--- src/rtl/demux_frame_sequencer.sv ---
// Purpose : serializes destination-tagged parallel words MSB-first for a 4-way serial demux.
// Latency : first data bit appears on o_ser_out one cycle after the accept edge.
// Backpress: o_in_ready is high only in IDLE; the word is taken on i_in_valid && o_in_ready.
//
// Optional feature: define FRAME_PARITY_EN to append an even-parity bit to every frame.
//
// Ports:
//   i_clk          rising-edge clock
//   i_rst_n        synchronous active-low reset
//   i_in_valid     upstream word valid
//   o_in_ready     block can accept a word this cycle
//   i_in_data      payload word (DATA_W bits)
//   i_in_dest      destination channel 0..3
//   o_sel          select to downstream demux, stable for the whole frame and its guard gap
//   o_ser_out      serial bit to the downstream demux data input
//   o_busy         frame in progress (SHIFT, PARITY or GAP)
//   o_frame_done   one-cycle pulse coincident with the last bit of a frame
//   o_frame_cnt    completed-frame count, 8-bit wrapping
module demux_frame_sequencer #(
    parameter int   DATA_W     = 8,
    parameter int   GAP_CYCLES = 1,
    parameter logic INACTIVE   = 1'b0
) (
    input  logic              i_clk,
    input  logic              i_rst_n,
    input  logic              i_in_valid,
    output logic              o_in_ready,
    input  logic [DATA_W-1:0] i_in_data,
    input  logic [1:0]        i_in_dest,
    output logic [1:0]        o_sel,
    output logic              o_ser_out,
    output logic              o_busy,
    output logic              o_frame_done,
    output logic [7:0]        o_frame_cnt
);

    localparam int CNT_W = $clog2(DATA_W);
    localparam logic [CNT_W-1:0] CNT_LOAD = CNT_W'(DATA_W - 1);
    localparam logic [3:0] GAP_LOAD = (GAP_CYCLES > 0) ? 4'(GAP_CYCLES - 1) : 4'd0;

    localparam logic [1:0] S_IDLE   = 2'd0;
    localparam logic [1:0] S_SHIFT  = 2'd1;
`ifdef FRAME_PARITY_EN
    localparam logic [1:0] S_PARITY = 2'd2;
`endif
    localparam logic [1:0] S_GAP    = 2'd3;

    logic [1:0]        r_state;
    logic [DATA_W-1:0] r_shift;
    logic [CNT_W-1:0]  r_bit_cnt;
    logic [3:0]        r_gap_cnt;
    logic [1:0]        r_sel;
    logic              r_ser;
    logic              r_ready;
    logic              r_busy;
    logic              r_done;
    logic [7:0]        r_frame_cnt;
`ifdef FRAME_PARITY_EN
    logic              r_parity;
`endif

    wire w_accept   = i_in_valid && r_ready;
    wire w_last_bit = (r_bit_cnt == '0);

    // Outputs are registered and always reflect the current state, so every
    // value below is prepared one edge ahead of the cycle it describes.
    always_ff @(posedge i_clk) begin
        if (!i_rst_n) begin
            r_state     <= S_IDLE;
            r_shift     <= '0;
            r_bit_cnt   <= '0;
            r_gap_cnt   <= '0;
            r_sel       <= 2'b00;
            r_ser       <= INACTIVE;
            r_ready     <= 1'b1;
            r_busy      <= 1'b0;
            r_done      <= 1'b0;
            r_frame_cnt <= 8'd0;
`ifdef FRAME_PARITY_EN
            r_parity    <= 1'b0;
`endif
        end else begin
            r_done <= 1'b0;
            case (r_state)
                S_IDLE: begin
                    if (w_accept) begin
                        r_state   <= S_SHIFT;
                        r_sel     <= i_in_dest;
                        // MSB goes straight to the output register; the rest
                        // waits in the shift register.
                        r_ser     <= i_in_data[DATA_W-1];
                        r_shift   <= {i_in_data[DATA_W-2:0], 1'b0};
                        r_bit_cnt <= CNT_LOAD;
                        r_ready   <= 1'b0;
                        r_busy    <= 1'b1;
`ifdef FRAME_PARITY_EN
                        r_parity  <= ^i_in_data;
`endif
                    end
                end

                S_SHIFT: begin
                    if (!w_last_bit) begin
                        r_ser     <= r_shift[DATA_W-1];
                        r_shift   <= {r_shift[DATA_W-2:0], 1'b0};
                        r_bit_cnt <= r_bit_cnt - 1'b1;
`ifndef FRAME_PARITY_EN
                        // Next cycle shows the last data bit: pulse done with it.
                        if (r_bit_cnt == CNT_W'(1)) begin
                            r_done      <= 1'b1;
                            r_frame_cnt <= r_frame_cnt + 8'd1;
                        end
`endif
                    end else begin
`ifdef FRAME_PARITY_EN
                        r_state     <= S_PARITY;
                        r_ser       <= r_parity;
                        r_done      <= 1'b1;
                        r_frame_cnt <= r_frame_cnt + 8'd1;
`else
                        r_ser <= INACTIVE;
                        if (GAP_CYCLES > 0) begin
                            r_state   <= S_GAP;
                            r_gap_cnt <= GAP_LOAD;
                        end else begin
                            r_state <= S_IDLE;
                            r_ready <= 1'b1;
                            r_busy  <= 1'b0;
                        end
`endif
                    end
                end

`ifdef FRAME_PARITY_EN
                S_PARITY: begin
                    r_ser <= INACTIVE;
                    if (GAP_CYCLES > 0) begin
                        r_state   <= S_GAP;
                        r_gap_cnt <= GAP_LOAD;
                    end else begin
                        r_state <= S_IDLE;
                        r_ready <= 1'b1;
                        r_busy  <= 1'b0;
                    end
                end
`endif

                S_GAP: begin
                    r_ser <= INACTIVE;
                    if (r_gap_cnt == 4'd0) begin
                        r_state <= S_IDLE;
                        r_ready <= 1'b1;
                        r_busy  <= 1'b0;
                    end else begin
                        r_gap_cnt <= r_gap_cnt - 4'd1;
                    end
                end

                default: begin
                    r_state <= S_IDLE;
                    r_ser   <= INACTIVE;
                    r_ready <= 1'b1;
                    r_busy  <= 1'b0;
                end
            endcase
        end
    end

    assign o_in_ready   = r_ready;
    assign o_sel        = r_sel;
    assign o_ser_out    = r_ser;
    assign o_busy       = r_busy;
    assign o_frame_done = r_done;
    assign o_frame_cnt  = r_frame_cnt;

endmodule

--- config.mk ---
export PLATFORM = ihp-sg13g2
export DESIGN_NAME = demux_frame_sequencer
export DESIGN_NICKNAME = d
export VERILOG_FILES = /design/src/rtl/demux_frame_sequencer.sv
export SDC_FILE = /design/constraint.sdc
export NUM_CORES = 1
export LEC_CHECK = 0
export ABC_AREA = 1
export BUFFER_PORTS_ARGS = -buffer_cell sg13g2_buf_2
export CORE_MARGIN = 25
export CORE_UTILIZATION = 50
export DETAILED_ROUTE_END_ITERATION = 10
export GPL_TIMING_DRIVEN = 1
export PLACE_DENSITY = 0.74
export SYNTH_ARGS = -nofsm -noshare
export SYNTH_HDL_FRONTEND = slang
export SYNTH_SLANG_ARGS = --single-unit
--- constraint.sdc ---
create_clock -name i_clk -period 1.96 [get_ports i_clk]
set_input_delay 0.196 -clock i_clk [delete_from_list [all_inputs] [get_ports i_clk]]
set_output_delay 0.196 -clock i_clk [all_outputs]
set_load 0.05 [all_outputs]
--- ihp-sg13g2_excerpts/config.mk ---
# Some lines of ihp-sg13g2/config.mk
# The design's config.mk overrides what is set with ?=.
export DONT_USE_CELLS += \
sg13g2_lgcp_1 \
sg13g2_sighold \
sg13g2_slgcp_1 \
sg13g2_dfrbp_2
export MIN_ROUTING_LAYER    ?= Metal2
export MAX_ROUTING_LAYER    ?= Metal5
--- ihp-sg13g2_excerpts/tech.lef ---
# Some lines of ihp-sg13g2/lef/sg13g2_tech.lef
LAYER Metal2
  TYPE ROUTING ;
  DIRECTION VERTICAL ;
  PITCH 0.48 ;
  WIDTH 0.20 ;
END Metal2
LAYER Metal3
  TYPE ROUTING ;
  DIRECTION HORIZONTAL ;
  PITCH 0.42 ;
  WIDTH 0.20 ;
END Metal3
LAYER Metal4
  TYPE ROUTING ;
  DIRECTION VERTICAL ;
  PITCH 0.48 ;
  WIDTH 0.20 ;
END Metal4
LAYER Metal5
  TYPE ROUTING ;
  DIRECTION HORIZONTAL ;
  PITCH 0.42 ;
  WIDTH 0.20 ;
END Metal5
# Some lines of ihp-sg13g2/lef/sg13g2_stdcell.lef
SITE CoreSite
  CLASS CORE ;
  SIZE 0.48 BY 3.78 ;
END CoreSite
--- ihp-sg13g2_excerpts/setRC.tcl ---
# Some lines of ihp-sg13g2/setRC.tcl
# Resistance in kohm and capacitance in pF, per um of wire. Final timing uses extracted values instead.
set_layer_rc -layer Metal2 -resistance 2.53519E-03 -capacitance 1.69121E-04
set_layer_rc -layer Metal3 -resistance 1.54329E-03 -capacitance 1.82832E-04
set_layer_rc -layer Metal4 -resistance 6.31424E-04 -capacitance 1.66454E-04
set_layer_rc -layer Metal5 -resistance 6.84051E-04 -capacitance 8.57431E-05
set_wire_rc -signal -resistance 2.07259E-03 -capacitance 1.73072E-04
set_wire_rc -clock -resistance 2.48603E-03 -capacitance 1.44812E-04
--- ihp-sg13g2_excerpts/cells.lib ---
/* Parts of the Liberty data used for synthesis and timing (excerpt, values as in the source). It
   holds, for a selection of cell families, the type with the most instances after synthesis of the
   first run. Some cells of the worst setup path after layout of the first run are included. Delay
   tables are given for some arcs of that path, cut to the rows and columns near its slews and
   loads. Of an arc's conditions, only those that set its delay on the path are kept. The other
   tables are samples, cut to their first index points. Everything else is left out. */
/* ihp-sg13g2/lib/sg13g2_stdcell_typ_1p20V_25C.lib */
library (sg13g2_stdcell_typ_1p20V_25C) {
  delay_model : table_lookup;
  capacitive_load_unit (1,pf);
  leakage_power_unit : "1pW";
  time_unit : "1ns";
  voltage_unit : "1V";
  input_threshold_pct_fall : 50;
  input_threshold_pct_rise : 50;
  nom_temperature : 25;
  nom_voltage : 1.2;
  output_threshold_pct_fall : 50;
  output_threshold_pct_rise : 50;
  slew_lower_threshold_pct_fall : 20;
  slew_lower_threshold_pct_rise : 20;
  slew_upper_threshold_pct_fall : 80;
  slew_upper_threshold_pct_rise : 80;
  operating_conditions (sg13g2_stdcell_typ_1p20V_25C) {
    process : 1;
    temperature : 25;
    voltage : 1.2;
  }
  lu_table_template (TIMING_DELAY_7x7ds1) {
    variable_1 : input_net_transition;
    variable_2 : total_output_net_capacitance;
  }
  power_lut_template (passive_POWER_7x1ds1) {
    variable_1 : input_transition_time;
  }
  cell (sg13g2_a21oi_1) {
    area : 9.072;
    cell_leakage_power : 114.477;
    pin (Y) {
      direction : "output";
      function : "!((A1*A2)+B1)";
      timing () {
        related_pin : "B1";
        timing_sense : negative_unate;
        timing_type : combinational;
        when : "(A1 * !A2)";
        cell_rise (TIMING_DELAY_7x7ds1) {
          index_1 ("0.0186, 0.0966, 0.174");
          index_2 ("0.001, 0.0234");
          values ( \
            "0.0442518, 0.177882", \
            "0.0714742, 0.213119", \
            "0.0880628, 0.246723" \
          );
        }
      }
    }
    pin (A1) {
      direction : "input";
      capacitance : 0.00301392;
      rise_capacitance : 0.00298592;
      fall_capacitance : 0.00304192;
    }
    pin (A2) {
      direction : "input";
      capacitance : 0.00304949;
      rise_capacitance : 0.00309582;
      fall_capacitance : 0.00300316;
    }
    pin (B1) {
      direction : "input";
      capacitance : 0.00287829;
      rise_capacitance : 0.0029488;
      fall_capacitance : 0.00280779;
    }
  }
  cell (sg13g2_buf_1) {
    area : 7.2576;
    pin (X) {
      direction : "output";
      function : "A";
      timing () {
        related_pin : "A";
        timing_sense : positive_unate;
        timing_type : combinational;
        cell_rise (TIMING_DELAY_7x7ds1) {
          index_1 ("0.0186, 0.0966, 0.174");
          index_2 ("0.0234, 0.039");
          values ( \
            "0.115315, 0.158891", \
            "0.149228, 0.192875", \
            "0.170779, 0.214343" \
          );
        }
      }
    }
    pin (A) {
      direction : "input";
      capacitance : 0.00226339;
      rise_capacitance : 0.00229273;
      fall_capacitance : 0.00223405;
    }
  }
  cell (sg13g2_dfrbpq_1) {
    area : 48.9888;
    cell_leakage_power : 510.516;
    pin (Q) {
      direction : "output";
      function : "IQ";
      timing () {
        related_pin : "CLK";
        timing_sense : non_unate;
        timing_type : rising_edge;
        cell_fall (TIMING_DELAY_7x7ds1) {
          index_1 ("0.0186, 0.0966");
          index_2 ("0.0234, 0.039");
          values ( \
            "0.209118, 0.243731", \
            "0.246853, 0.281603" \
          );
        }
      }
    }
    pin (CLK) {
      direction : "input";
      capacitance : 0.00276968;
      rise_capacitance : 0.00296935;
      fall_capacitance : 0.00253673;
      internal_power () {
        rise_power (passive_POWER_7x1ds1) {
          index_1 ("0.0186, 0.0966");
          values ( \
            "0.0110468, 0.0106605" \
          );
        }
      }
    }
    pin (D) {
      direction : "input";
      capacitance : 0.00141962;
      rise_capacitance : 0.00140953;
      fall_capacitance : 0.00142972;
    }
    pin (RESET_B) {
      direction : "input";
      capacitance : 0.00508666;
      rise_capacitance : 0.00509659;
      fall_capacitance : 0.00507838;
    }
    ff (IQ,IQN) {
      clear : "RESET_B'";
      clocked_on : "CLK";
      next_state : "D";
    }
  }
  cell (sg13g2_inv_1) {
    area : 5.4432;
    pin (Y) {
      direction : "output";
      function : "!(A)";
      timing () {
        related_pin : "A";
        timing_sense : negative_unate;
        timing_type : combinational;
        cell_rise (TIMING_DELAY_7x7ds1) {
          index_1 ("0.0186, 0.0966, 0.174, 0.3294, 0.6408");
          index_2 ("0.001, 0.0234, 0.039");
          values ( \
            "0.0205647, 0.0848969, 0.128137", \
            "0.0398334, 0.127379, 0.172342", \
            "0.0494593, 0.16103, 0.211237", \
            "0.06145, 0.213087, 0.276414", \
            "0.0755205, 0.288689, 0.374069" \
          );
        }
      }
    }
    pin (A) {
      direction : "input";
      capacitance : 0.00286745;
      rise_capacitance : 0.0029192;
      fall_capacitance : 0.00281571;
    }
  }
  cell (sg13g2_nand2_1) {
    area : 7.2576;
    cell_leakage_power : 81.2456;
    pin (Y) {
      direction : "output";
      function : "!(A*B)";
    }
    pin (A) {
      direction : "input";
      capacitance : 0.00288593;
      rise_capacitance : 0.00292764;
      fall_capacitance : 0.00284422;
    }
    pin (B) {
      direction : "input";
      capacitance : 0.00297812;
      rise_capacitance : 0.00309603;
      fall_capacitance : 0.0028602;
    }
  }
  cell (sg13g2_nand3_1) {
    area : 9.072;
    pin (Y) {
      direction : "output";
      function : "!(A*B*C)";
      timing () {
        related_pin : "A";
        timing_sense : negative_unate;
        timing_type : combinational;
        cell_fall (TIMING_DELAY_7x7ds1) {
          index_1 ("0.0966, 0.174");
          index_2 ("0.001, 0.0234, 0.039");
          values ( \
            "0.0694206, 0.217081, 0.310674", \
            "0.0856332, 0.252329, 0.347774" \
          );
        }
      }
    }
    pin (A) {
      direction : "input";
      capacitance : 0.00287977;
      rise_capacitance : 0.00291574;
      fall_capacitance : 0.0028438;
    }
    pin (B) {
      direction : "input";
      capacitance : 0.00300949;
      rise_capacitance : 0.00311491;
      fall_capacitance : 0.00290407;
    }
    pin (C) {
      direction : "input";
      capacitance : 0.00297917;
      rise_capacitance : 0.00310025;
      fall_capacitance : 0.00285809;
    }
  }
  cell (sg13g2_nor2_1) {
    area : 7.2576;
    cell_leakage_power : 82.9235;
    pin (Y) {
      direction : "output";
      function : "!(A+B)";
      timing () {
        related_pin : "B";
        timing_sense : negative_unate;
        timing_type : combinational;
        cell_rise (TIMING_DELAY_7x7ds1) {
          index_1 ("0.0186, 0.0966");
          index_2 ("0.001, 0.0234, 0.039");
          values ( \
            "0.0354437, 0.167884, 0.257977", \
            "0.0583183, 0.203188, 0.293381" \
          );
        }
      }
    }
    pin (A) {
      direction : "input";
      capacitance : 0.00304068;
      rise_capacitance : 0.00301218;
      fall_capacitance : 0.00306918;
    }
    pin (B) {
      direction : "input";
      capacitance : 0.00291906;
      rise_capacitance : 0.00299277;
      fall_capacitance : 0.00284534;
    }
  }
  cell (sg13g2_o21ai_1) {
    area : 9.072;
    pin (Y) {
      direction : "output";
      function : "!((A1+A2)*B1)";
      timing () {
        related_pin : "A2";
        timing_sense : negative_unate;
        timing_type : combinational;
        cell_fall (TIMING_DELAY_7x7ds1) {
          index_1 ("0.0966, 0.174, 0.3294");
          index_2 ("0.001, 0.0234");
          values ( \
            "0.0625656, 0.168741", \
            "0.0752713, 0.197652", \
            "0.0903018, 0.244209" \
          );
        }
      }
    }
    pin (A1) {
      direction : "input";
      capacitance : 0.00337155;
      rise_capacitance : 0.00346418;
      fall_capacitance : 0.00327892;
    }
    pin (A2) {
      direction : "input";
      capacitance : 0.0033406;
      rise_capacitance : 0.00352754;
      fall_capacitance : 0.00315366;
    }
    pin (B1) {
      direction : "input";
      capacitance : 0.00320963;
      rise_capacitance : 0.00329962;
      fall_capacitance : 0.00311964;
    }
  }
}
# Use of the excerpt's cells after synthesis of the first run
# synth_cells_by_type
cell_type	count	total_area_um2
dfrbpq_1	30	1469.7
a21oi_1	25	226.8
nand2_1	21	152.4
nor2_1	20	145.2
inv_1	19	103.4
o21ai_1	13	117.9
nand3_1	7	63.5
buf_1	4	29.0
other types (14)	33	330.1
total	172	2638.1

# Cell delays on the worst setup path of the routed design of the first run
# Loads are pin plus wire capacitance. Wire resistance can move a delay away from a plain table lookup.
# layout_launch
path_kind	register to register
launch_clk_at_ns	0.2121
# layout_path_arcs
cell_type	arc	edge_in_out	wire_delay_in_ns	input_transition_ns	load_pF	arc_delay_ns
dfrbpq_1	CLK -> Q	rise -> fall	0.0000	0.0366	0.0261	0.2237
nor2_1	B -> Y	fall -> rise	0.0001	0.0857	0.0123	0.1273
nand3_1	A -> Y	rise -> fall	0.0002	0.1234	0.0332	0.2883
inv_1	A -> Y	fall -> rise	0.0005	0.2907	0.0075	0.0997
nor2_1	A -> Y	rise -> fall	0.0000	0.0816	0.0130	0.0827
inv_1	A -> Y	fall -> rise	0.0001	0.0800	0.0245	0.1215
buf_1	A -> X	rise -> rise	0.0002	0.1100	0.0355	0.1867
o21ai_1	A2 -> Y	rise -> fall	0.0002	0.1504	0.0037	0.0854
a21oi_1	B1 -> Y	fall -> rise	0.0000	0.0577	0.0035	0.0732
# layout_path_end
arrival_time_ns	1.5021
required_time_ns	2.0477
setup_slack_ns	0.5456

==> results of run 1 <==
## worst reg2reg max path, delay by kind of cell (launching register included)
kind	cells	stage delay, ns
flops	1	0.22
simple gates	3	0.50
compound gates	2	0.16
buf+inv	3	0.41
## synthesized netlist by cell type (all sizes together)
cell type / number / area [um^2]
buf: 6 / 52.62
o21ai: 13 / 117.9
nor3: 7 / 63.50
a221oi: 1 / 14.52
inv: 20 / 110.7
dfrbpq: 30 / 1470
nand4: 2 / 21.77
nand3: 7 / 63.50
xnor2: 1 / 14.52
nand2b: 2 / 18.14
nor2b: 11 / 103.4
nand2: 21 / 152.4
a22oi: 2 / 21.70
a21oi: 25 / 226.8
and3: 1 / 12.70
nor2: 22 / 166.9
tiehi: 1 / 7.258
## final timing paths
path	endpoint	slack, ns
max reg2reg	r_shift[3]	0.55
min reg2reg	o_sel[1]	0.29
max	r_shift[3]	0.55
min	o_ser_out	0.18
## sequential cells by signal (all words and copies together), names as in the netlist
signal,cells
r_shift,7
o_frame_done,1
r_gap_cnt,4
o_frame_cnt,8
o_sel,2
r_bit_cnt,3
o_busy,1
o_in_ready,1
r_state,2
o_ser_out,1
## power by group through the flow
stage,Combinational (uW),Clock (uW),Sequential (uW)
6_report,275,312,990
5_1_grt,310,345,998
2_1_floorplan,170,0,1030
3_3_place_gp,258,0,997
4_1_cts,273,320,990
3_5_place_dp,270,0,999
## routing by layer
layer / track usage / vias up / part of all wire
Metal1: - / 690 / -
Metal2: 0.1146 / 537 / 0.56
Metal4: 0 / 0 / 0.014
Metal3: 0.06702 / 16 / 0.43
Metal5: 0 / - / 0
## per-stage QoR
stage	setup WS [ns]	cells	total power (uW)	hold slack, ns
CTS	0.5599	238	1583	0.1692
detailed placement	0.5800	227	1269	0.2777
global route	0.3677	238	1654	0.1680
finish	0.5456	238	1577	0.1771
global placement	0.6699	227	1255	0.2860
floorplan	0.8843	201	1196	0.2771
## cell type report
cell class,instances,area [um^2]
multi-input cells,115,997.9
flip-flops and latches,30,1470
repair buffers,32,279.4
tie cells,30,217.7
inverters,20,110.7
clock inverters,2,10.89
fillers,273,1682
clock buffers,9,130.6
## cell families after synthesis
logic type      Yosys count
flops                    30
xor+xnor                  1
compound gates           41
buf+inv                  26
simple gates             73
other cells               1
==> out/metrics.sh, run 1 <==
SEQUENTIAL_CELL_AREA_FRACTION_IN_THE_YOSYS_REPORT=0.5571
CELL_INTERNAL_PWR_uW=1207
GRT_ANTENNA_BEFORE_REPAIR=0
POST_CTS_RESIZED=0
GLOBALROUTEOVERFLOWTOTAL=0
POST_DP_CELL_AREA_UM2=3075
DRT-PASS1-ITER-COUNT=4
TIMING.CRITICAL_PATH.FROM_TYPE='flip-flop'
TIGHTESTPINTRANSITION_NS=0.2907
SYNTH-SIMPLE-AREA-SHARE=0.2283
HORIZONTAL_DIE_DIMENSION_UM=122.6
SETUP_TNS_NS=0
PERIOD_NEEDED_NS=1.414
CTSHOLDBUFFERS=0
NETLIST-CELL-TYPE-COUNT=22
TIMING.CRITICAL_PATH.ARRIVAL_NS=1.50
LAYOUT-DRIVE-GT1-SHARE=0.1639
WIRELENGTH_UM=4656
CLOCK_TREE.HTREE_LEVEL_COUNT=3
SLEW_HEADROOM=0.8841
WIRE_PER_INST_UM=19.56
PERIOD_SHARE=0.7216
STATUS='finished clean'
RR_WORST_DEPTH=8
REG2REG_FROM='r_state[1]'
VIA_COUNT=1243
CLKSINKCOUNT=30
N_TAP_CELL=0
SYN_AREA_PER_CELL_UM2=15.34
NUM_ANTENNA_CELLS=0
PATH_DEPTH=8
CLK_LATENCY_NS=0.21
MOSTFREQUENTLAYOUTCELLS='30 x sg13g2_dfrbpq_1, 30 x sg13g2_tiehi, 26 x sg13g2_buf_2, 25 x sg13g2_a21oi_1'
DRV_FANOUT=0
ROOT_BUFFER='sg13g2_buf_4'
NUM_IO_PINS=27
CRITPATHCAPTURETYPE='flip-flop'
GR-USAGE-ALL-LAYERS=0.04406
FP-ROW-COUNT=18
CP_NUM_BUF_INV=3
CLK_PATH_BUF_DEPTH=2
SETUP.WORST_PATH.CLASS='flip-flop to flip-flop'
START_UTIL=0.5385
TIMING.CRITICAL_PATH.SLOWEST_STAGE_CELL='sg13g2_nand3_1'
SWITCHING_SHARE_OF_POWER=0.2346
CTS_TREE='built'
MIN_PATH_CELLS=3
RSZ0062_AT_GRT='no'
SHARE_SEQ_OF_TOTAL_POWER=0.628
POSTLAYOUTCELLAREA_UM2=3217
ROUTED-WL-METAL4_UM=65
SYNTH_COMB_AREA_LEADER='simple AND/OR/NAND/NOR gates'
LAYOUT.CORE_UTILIZATION=0.6567
CRITICAL-PATH-MAX-STAGE-DELAY_NS=0.29
POWER.SWITCHING_uW=370.0
POWER.DENSITY_nW_PER_UM2=490.3
GP_ROUTABILITY_CONGESTION=0.5198
CRITPATHLAUNCH='r_state[1]'
VDD_DROP_MAX_mV=3.027
GRT_MAX_DEGREE=9
CRITICAL_PATH_PEAK_FANOUT=8
YOSYS_WARNINGS=1
ROUTE.ANTENNA.REMAINING_NETS=0
MAX_CLOCK_FREQ_MHz=707.0
LEAKAGE_uW=0.1145
SETUP_VIOL=0
TIMING.CRITICAL_PATH.CELLS='nor2_1, nand3_1, inv_1, nor2_1, inv_1, buf_1, o21ai_1, a21oi_1'
PORTBUFFERS=26
POWER_FRAC_CLOCK=0.198
DETAIL_ROUTE.WIRELENGTH.METAL2_UM=2586
POST_CTS.REPAIR.SETUP_BUFFERS=0
DIE_HEIGHT_UM=122.6
AREA_GROWTH_PCT=21.94
WORST_HOLD_STARTPOINT='i_rst_n'
SYNTH_CELLS=172
CAP_VIOL_MAX_COUNT=0
SYNTH-SEQ-CELLS=30
REQUIRED_NS=2.05
DRT_ITER0_MARKERS=61
FINISH.NET_COUNT=251
SHARE_COMB_OF_TOTAL_POWER=0.174
GRT_PASS1_VIAS=1217
SYNTH_COMPOUND_AREA_FRAC=0.1444
POST_DRT_VIA_CELL_RATIO=5.223
METAL3ROUTEDLENGTH_UM=2004
HOLD_PATH.CLASS='primary input to flip-flop'
MAPPED_AREA_UM2=2638
DRC_ERRORS=0
SYNTH.MUX.AREA_FRACTION=0
CRITICAL_PATH.TOP_DELAY_FAMILY='simple AND/OR/NAND/NOR gates'
HOLD_VIOLATIONS=0
DIEAREA_UM2=15040
TRITONCTS.NUM_BUFFERS=9
FIRST_PASS_GRT_WIRE_LENGTH_UM=7473
FLOORPLAN.CORE_AREA_UM2=4899
FINALCLOCKSKEW_NS=0.003178
DP_HPWL_UM=3701
SYNTH_XOR_AREA_FRAC=0.005502
REPORT.FINAL.SLEW_VIOL_COUNT=0
CTS.CLK_SLEW.WORST_PATHS_NS=0.04
(Power assumes the default switching activity.)
==> inputs of run 2 (changes only) <==
Settings changed: ABC_AREA 1 to 0, PLACE_DENSITY 0.74 to 0.76.
Clock period 1.96 ns to 1.2 ns, I/O delays scaled along.
==> run 2 against run 1 <==
  * Register-to-register slack got worse by 0.44 ns
  * Worst hold slack lost 0.095 ns
  * Largest power group unchanged
  * Core utilization fell by 3.6 points
==> out/metrics.sh, run 2 <==
SYNTH.MUX.AREA_FRACTION=0.04531  # was 0
FINISH.NET_COUNT=241  # was 251
SETUP.WORST_PATH.CLASS='flip-flop to flip-flop'  # unchanged
DRT-PASS1-ITER-COUNT=4  # unchanged
CLK_PATH_BUF_DEPTH=2  # unchanged
GR-USAGE-ALL-LAYERS=0.04797  # was 0.04406
MAPPED_AREA_UM2=2803  # was 2638 um^2
SWITCHING_SHARE_OF_POWER=0.1980  # was 0.2346
SYNTH_XOR_AREA_FRAC=0.04143  # was 0.005502
DIEAREA_UM2=15590  # was 15040 um^2
POWER.DENSITY_nW_PER_UM2=689.3  # was 490.3 nW/um^2
ROUTE.ANTENNA.REMAINING_NETS=0  # unchanged
REG2REG_SLACK_NS=0.11  # was 0.55 ns
METAL3ROUTEDLENGTH_UM=1997  # was 2004 um
POST_CTS_RESIZED=0  # unchanged
SYNTH_CELLS=162  # was 172
DETAIL_ROUTE.WIRELENGTH.METAL2_UM=2806  # was 2586 um
SYNTH_COMB_AREA_LEADER='simple AND/OR/NAND/NOR gates'  # unchanged
FINISH.CELL_COUNT_WITHOUT_FILLERS=228  # was 238
CTS.CLK_SLEW.WORST_PATHS_NS=0.04  # about the same
LARGEST_REGISTER_FFS=8  # unchanged
DIE_HEIGHT_UM=124.9  # was 122.6 um
AREA_GROWTH_PCT=18.32  # was 21.94%
TRITONCTS.NUM_BUFFERS=9  # unchanged
YOSYS_WARNINGS=1  # unchanged
WIRELENGTH_UM=4977  # was 4656 um
VIA_COUNT=1263  # was 1243
CRITICAL_PATH_PEAK_FANOUT=8  # unchanged
CTS_TREE='built'  # unchanged
ROOT_BUFFER='sg13g2_buf_4'  # unchanged
POST_DRT_VIA_CELL_RATIO=5.539  # was 5.223
SLEW_HEADROOM=0.8920  # was 0.8841
SHARE_SEQ_OF_TOTAL_POWER=0.649  # was 0.628
FLOORPLAN.CORE_AREA_UM2=5343  # was 4899 um^2
STATUS='finished clean'  # unchanged
HORIZONTAL_DIE_DIMENSION_UM=124.9  # was 122.6 um
POSTLAYOUTCELLAREA_UM2=3317  # was 3217 um^2
GLOBALROUTEOVERFLOWTOTAL=0  # unchanged
N_TAP_CELL=0  # unchanged
SETUP_VIOL=0  # unchanged
FIRST_PASS_GRT_WIRE_LENGTH_UM=8179  # was 7473 um
RSZ0062_AT_GRT='no'  # unchanged
CLKSINKCOUNT=30  # unchanged
FILLERS=289  # was 273
FP-ROW-COUNT=19  # was 18
REG_TO_REG_ENDPOINT='r_shift[3]'  # unchanged
PLACED_CELLS=217  # was 227
SEQUENTIAL_CELL_AREA_FRACTION_IN_THE_YOSYS_REPORT=0.5243  # was 0.5571
LEAKAGE_uW=0.1403  # was 0.1145 uW
START_UTIL=0.5246  # was 0.5385
FINALCLOCKSKEW_NS=0.003002  # was 0.003178 ns
PERIOD_NEEDED_NS=1.090  # was 1.414 ns
POWER.SWITCHING_uW=452.7  # was 370.0 uW
TIMING.CRITICAL_PATH.FROM_TYPE='flip-flop'  # unchanged
GP_ROUTABILITY_CONGESTION=0.4722  # was 0.5198
DP_HPWL_UM=4036  # was 3701 um
POWER_FRAC_CLOCK=0.224  # was 0.198
REG2REG_FROM='r_bit_cnt[1]'  # was r_state[1]
WIRE_PER_INST_UM=21.83  # was 19.56 um
TIGHTESTPINTRANSITION_NS=0.2708  # was 0.2907 ns
GRT_PASS1_VIAS=1312  # was 1217
CRITICAL_PATH.ENDPOINT='r_shift[3]'  # unchanged
SYNTH_FF_TYPE='sg13g2_dfrbpq_1'  # unchanged
SHARE_COMB_OF_TOTAL_POWER=0.127  # was 0.174
SETUP_TNS_NS=0  # unchanged
SYNTH-SIMPLE-AREA-SHARE=0.2388  # was 0.2283
MOSTFREQUENTLAYOUTCELLS='30 x sg13g2_dfrbpq_1, 30 x sg13g2_tiehi, 26 x sg13g2_buf_2, 20 x sg13g2_nor2_1, 15 x sg13g2_nand2_1'  # was 30 x sg13g2_dfrbpq_1, 30 x sg13g2_tiehi, 26 x sg13g2_buf_2, 25 x sg13g2_a21oi_1
PORTBUFFERS=26  # unchanged
REPORT.FINAL.SLEW_VIOL_COUNT=0  # unchanged
POST_SYNTH_TOP_AREA_SHARE=0.5243  # was 0.5571
HOLD_VIOLATIONS=0  # unchanged
DRC_ERRORS=0  # unchanged
LEADING_CELL_TYPES_BY_TOTAL_AREA_AFTER_SYNTHESIS='sg13g2_dfrbpq_1 52%, sg13g2_nor2_1 5.2%, sg13g2_mux2_1 4.5%'  # was sg13g2_dfrbpq_1 56%, sg13g2_a21oi_1 8.6%, sg13g2_nand2_1 5.8%
NETLIST-CELL-TYPE-COUNT=29  # was 22
NUM_ANTENNA_CELLS=0  # unchanged
CLOCK_TREE.HTREE_LEVEL_COUNT=3  # unchanged
SYNTH-SEQ-CELLS=30  # unchanged
NUM_IO_PINS=27  # unchanged
CTSHOLDBUFFERS=0  # unchanged
POST_CTS.REPAIR.SETUP_BUFFERS=0  # unchanged
DRV_FANOUT=0  # unchanged
MAX_CLOCK_FREQ_MHz=917.8  # was 707.0 MHz
FIN_TOTAL_PWR_uW=2286  # was 1577 uW
SYNTH_MOST_COMMON_CELL='sg13g2_dfrbpq_1'  # unchanged
HOLD_PATH.CLASS='primary input to flip-flop'  # unchanged
CELL_INTERNAL_PWR_uW=1833  # was 1207 uW
DRT_ITER0_MARKERS=79  # was 61
REQUIRED_NS=1.28  # was 2.05 ns
PERIOD_SHARE=0.9080  # was 0.7216
SYN_AREA_PER_CELL_UM2=17.30  # was 15.34 um^2
CRITPATHCAPTURETYPE='flip-flop'  # unchanged
CAP_VIOL_MAX_COUNT=0  # unchanged
GRT_ANTENNA_BEFORE_REPAIR=0  # unchanged
ROUTED-WL-METAL4_UM=172  # was 65 um
GRT_MAX_DEGREE=9  # unchanged
SYNTHTOPCELLSBYCOUNT='30 x sg13g2_dfrbpq_1, 20 x sg13g2_nor2_1, 15 x sg13g2_nand2_1'  # was 30 x sg13g2_dfrbpq_1, 25 x sg13g2_a21oi_1, 21 x sg13g2_nand2_1
TIMING.CRITICAL_PATH.ARRIVAL_NS=1.17  # was 1.50 ns
CRITPATHLAUNCH='r_bit_cnt[1]'  # was r_state[1]
LAYOUT-DRIVE-GT1-SHARE=0.1623  # was 0.1639
VDD_DROP_MAX_mV=6.364  # was 3.027 mV
POST_DP_CELL_AREA_UM2=3175  # was 3075 um^2
SYNTH_COMPOUND_AREA_FRAC=0.08605  # was 0.1444
RR_WORST_DEPTH=5  # was 8
POST-SYNTH-TOP-AREA-CELL='sg13g2_dfrbpq_1'  # unchanged
CLK_LATENCY_NS=0.21  # about the same
LAYOUT.CORE_UTILIZATION=0.6207  # was 0.6567
## run 2: stage by stage
step           worst slack [ns]  hold slack [ns]
6_report                 0.1105          0.08260
5_1_grt                0.006500          0.06833
4_1_cts                  0.1239          0.07331
3_5_place_dp             0.1388           0.2900
3_3_place_gp             0.1763           0.2785
2_1_floorplan            0.1364           0.2222
## run 2: metal layers
layer   global-route usage  share of wire  vias up
Metal1                   -              -      685
Metal2              0.1293           0.56      546
Metal3             0.06971           0.40       32
Metal4                   0          0.035        0
Metal5                   0              0        -
## run 2: layout make-up
class                           count  area (um^2)  area share
Clock buffer                        9        130.6     0.03939
Clock inverter                      2        10.89    0.003282
Inverter                            6        32.66    0.009847
Multi-Input combinational cell    116         1154      0.3479
Sequential cell                    30         1470      0.4431
Tie cell                           30        217.7     0.06565
Timing Repair Buffer               35        301.2     0.09081
## run 2: critical path, cell delays in order (launching register included)
cell	delay (ns)
sg13g2_dfrbpq_1	0.22
sg13g2_or3_1	0.20
sg13g2_a22oi_1	0.17
sg13g2_buf_1	0.20
sg13g2_nand3_1	0.11
sg13g2_o21ai_1	0.06
## run 2: how the worst min path moves through the flow
stage,end,slack (ns),cells past startpoint,start
after global placement,r_shift[6],0.28,2,r_shift[6]
after CTS,o_sel[1],0.07,3,i_in_dest[1]
after detailed placement,r_shift[6],0.29,2,r_shift[6]
after global routing,o_sel[1],0.07,3,i_in_dest[1]
final,o_sel[0],0.08,3,i_in_dest[0]
after floorplan,r_shift[1],0.22,2,i_in_data[0]
## run 2: power by group through the flow
stage                     logic (uW)  registers (uW)  clock network [uW]
after floorplan                  210            1520                   0
after global placement           282            1490                   0
after detailed placement         287            1500                   0
after CTS                        289            1480                 526
after global routing             325            1490                 577
final                            291            1480                 511
## run 2: logic make-up (layout without fill, tap and decap cells)
logic type                count (synthesis)  in the layout
buffers and inverters                    15             52
DFF                                      30             30
xor gates and xnor gates                  8              8
muxes                                     7              7
other                                     1             30
and+or+nand+nor                          76             76
AOI/OAI and AO/OA                        25             25
==> inputs of run 3 (changes only) <==
Settings changed: RECOVER_POWER from default to 50.
==> run 3 against run 2 <==
  * Clock skew about the same
  * Core utilization down 0.48 points
  * Critical path depth unchanged
  * First-iteration DRC count up 3.8%
  * Wire length up 0.12%
  * Clock power about the same
  * Worst hold slack better by 0.0013 ns
  * Global-route usage unchanged
  * Count of clock-buffer cells in the layout unchanged
  * Register-to-register slack about the same
  * Non-clock buffer count unchanged
==> out/metrics.sh, run 3 (synthesis results as in run 2) <==
STATUS='finished clean'  # unchanged
MOSTFREQUENTLAYOUTCELLS='30 x sg13g2_dfrbpq_1, 30 x sg13g2_tiehi, 23 x sg13g2_buf_1, 20 x sg13g2_nor2_1, 15 x sg13g2_nand2_1'  # was 30 x sg13g2_dfrbpq_1, 30 x sg13g2_tiehi, 26 x sg13g2_buf_2, 20 x sg13g2_nor2_1, 15 x sg13g2_nand2_1
MIN_PATH_CELLS=3  # unchanged
LARGEST_REGISTER_FFS=8  # unchanged
CTS.CLK_SLEW.WORST_PATHS_NS=0.04  # about the same
TIMING.CRITICAL_PATH.CELLS='or3_1, a22oi_1, buf_1, nand3_1, o21ai_1'  # unchanged
SLEW_HEADROOM=0.8846  # was 0.8920
GRT_PASS1_VIAS=1312  # unchanged
DRT-PASS1-ITER-COUNT=4  # unchanged
DP_HPWL_UM=4036  # unchanged
CLK_LATENCY_NS=0.21  # about the same
NUM_ANTENNA_CELLS=0  # unchanged
POST_CTS_RESIZED=0  # unchanged
CTSHOLDBUFFERS=0  # unchanged
SETUP_VIOL=0  # unchanged
DRC_ERRORS=0  # unchanged
TIMING.CRITICAL_PATH.ARRIVAL_NS=1.16  # was 1.17 ns
CP_NUM_BUF_INV=1  # unchanged
CLKSINKCOUNT=30  # unchanged
ROUTE.ANTENNA.REMAINING_NETS=0  # unchanged
POST_DRT_VIA_CELL_RATIO=5.575  # was 5.539
MAX_CLOCK_FREQ_MHz=921.1  # was 917.8 MHz
PATH_DEPTH=5  # unchanged
GRT_MAX_DEGREE=9  # unchanged
GR-USAGE-ALL-LAYERS=0.04797  # unchanged
HORIZONTAL_DIE_DIMENSION_UM=124.9  # unchanged
DRT_ITER0_MARKERS=82  # was 79
PERIOD_NEEDED_NS=1.086  # was 1.090 ns
REPORT.FINAL.SLEW_VIOL_COUNT=0  # unchanged
FINISH.NET_COUNT=241  # unchanged
POSTLAYOUTCELLAREA_UM2=3291  # was 3317 um^2
POST_CTS.REPAIR.SETUP_BUFFERS=0  # unchanged
LAYOUT.CORE_UTILIZATION=0.6160  # was 0.6207
TIGHTESTPINTRANSITION_NS=0.2894  # was 0.2708 ns
FILLERS=294  # was 289
VIA_COUNT=1271  # was 1263
PORTBUFFERS=26  # unchanged
VDD_DROP_MAX_mV=6.357  # was 6.364 mV
SETUP_TNS_NS=0  # unchanged
LEAKAGE_uW=0.1403  # about the same
N_TAP_CELL=0  # unchanged
PERIOD_SHARE=0.9047  # was 0.9080
TRITONCTS.NUM_BUFFERS=9  # unchanged
CLOCK_TREE.HTREE_LEVEL_COUNT=3  # unchanged
WIRE_PER_INST_UM=21.86  # was 21.83 um
DIEAREA_UM2=15590  # unchanged
SETUP.WORST_PATH.CLASS='flip-flop to flip-flop'  # unchanged
LAYOUT-DRIVE-GT1-SHARE=0.1009  # was 0.1623
ROOT_BUFFER='sg13g2_buf_4'  # unchanged
CLK_PATH_BUF_DEPTH=2  # unchanged
GRT_ANTENNA_BEFORE_REPAIR=0  # unchanged
AREA_GROWTH_PCT=17.41  # was 18.32%
FIN_TOTAL_PWR_uW=2282  # was 2286 uW
POST_DP_CELL_AREA_UM2=3175  # unchanged
FINALCLOCKSKEW_NS=0.003085  # was 0.003002 ns
CRITICAL-PATH-MAX-STAGE-DELAY_NS=0.22  # about the same
FLOORPLAN.CORE_AREA_UM2=5343  # unchanged
CTS_TREE='built'  # unchanged
START_UTIL=0.5246  # unchanged
HOLD_VIOLATIONS=0  # unchanged
WIRELENGTH_UM=4983  # was 4977 um
CRITICAL_PATH.TOP_DELAY_FAMILY='simple AND/OR/NAND/NOR gates'  # unchanged
GP_ROUTABILITY_CONGESTION=0.4722  # unchanged
CRITICAL_PATH_PEAK_FANOUT=8  # unchanged
CRITPATHCAPTURETYPE='flip-flop'  # unchanged
NUM_IO_PINS=27  # unchanged
FIRST_PASS_GRT_WIRE_LENGTH_UM=8179  # unchanged
CAP_VIOL_MAX_COUNT=0  # unchanged
POWER.DENSITY_nW_PER_UM2=693.2  # was 689.3 nW/um^2
DIE_HEIGHT_UM=124.9  # unchanged
TIMING.CRITICAL_PATH.FROM_TYPE='flip-flop'  # unchanged
DRV_FANOUT=0  # unchanged
HOLD_PATH.CLASS='primary input to flip-flop'  # unchanged
GLOBALROUTEOVERFLOWTOTAL=0  # unchanged
FP-ROW-COUNT=19  # unchanged
RSZ0062_AT_GRT='no'  # unchanged
TIMING.CRITICAL_PATH.SLOWEST_STAGE_CELL='sg13g2_dfrbpq_1'  # unchanged
RR_WORST_DEPTH=5  # unchanged
REQUIRED_NS=1.28  # about the same
[run 3: path summary, 6_finish.rpt]
path                              startpoint          to  slack [ns]
worst max-delay path            r_bit_cnt[1]  r_shift[3]        0.11
worst min-delay path            i_in_dest[0]    o_sel[0]        0.08
worst max register to register  r_bit_cnt[1]  r_shift[3]        0.11
worst min register to register    r_shift[6]  r_shift[6]        0.30
[run 3: power breakdown]
group | internal [uW] | switching, uW | total [uW]
Clock | 278 | 233 | 512
Combinational | 105 | 181 | 286
Sequential | 1450 | 38.3 | 1480
Total | 1830 | 453 | 2280
[run 3: cell type report]
class	instances	area (um^2)	share of cell area
multi-input cells	116	1154	0.3506
flip-flops and latches	30	1470	0.4465
inverters	6	32.66	0.009923
clock inverters	2	10.89	0.003308
clock buffers	9	130.6	0.03969
tie cells	30	217.7	0.06615
repair buffers	35	275.8	0.08379
[run 3: tightest hold or removal path, cell delays in order]
cell and delay (ns):
sg13g2_buf_2 0.06, sg13g2_nand2_1 0.03, sg13g2_a21oi_1 0.05
[run 3: metrics by stage]
stage	setup slack, ns	std cells	hold WS [ns]
global route	0.006500	228	0.06833
detailed placement	0.1388	217	0.2900
floorplan	0.1364	191	0.2222
global placement	0.1763	217	0.2785
CTS	0.1239	228	0.07331
finish	0.1143	228	0.08395
[run 3: per-layer routing]
metal,track usage,share of wire,up-vias,wire [um]
Metal2,0.1293,0.56,552,2781
Metal4,0,0.035,0,176
Metal3,0.06971,0.41,34,2025
Metal1,-,-,685,-
Metal5,0,0,-,0
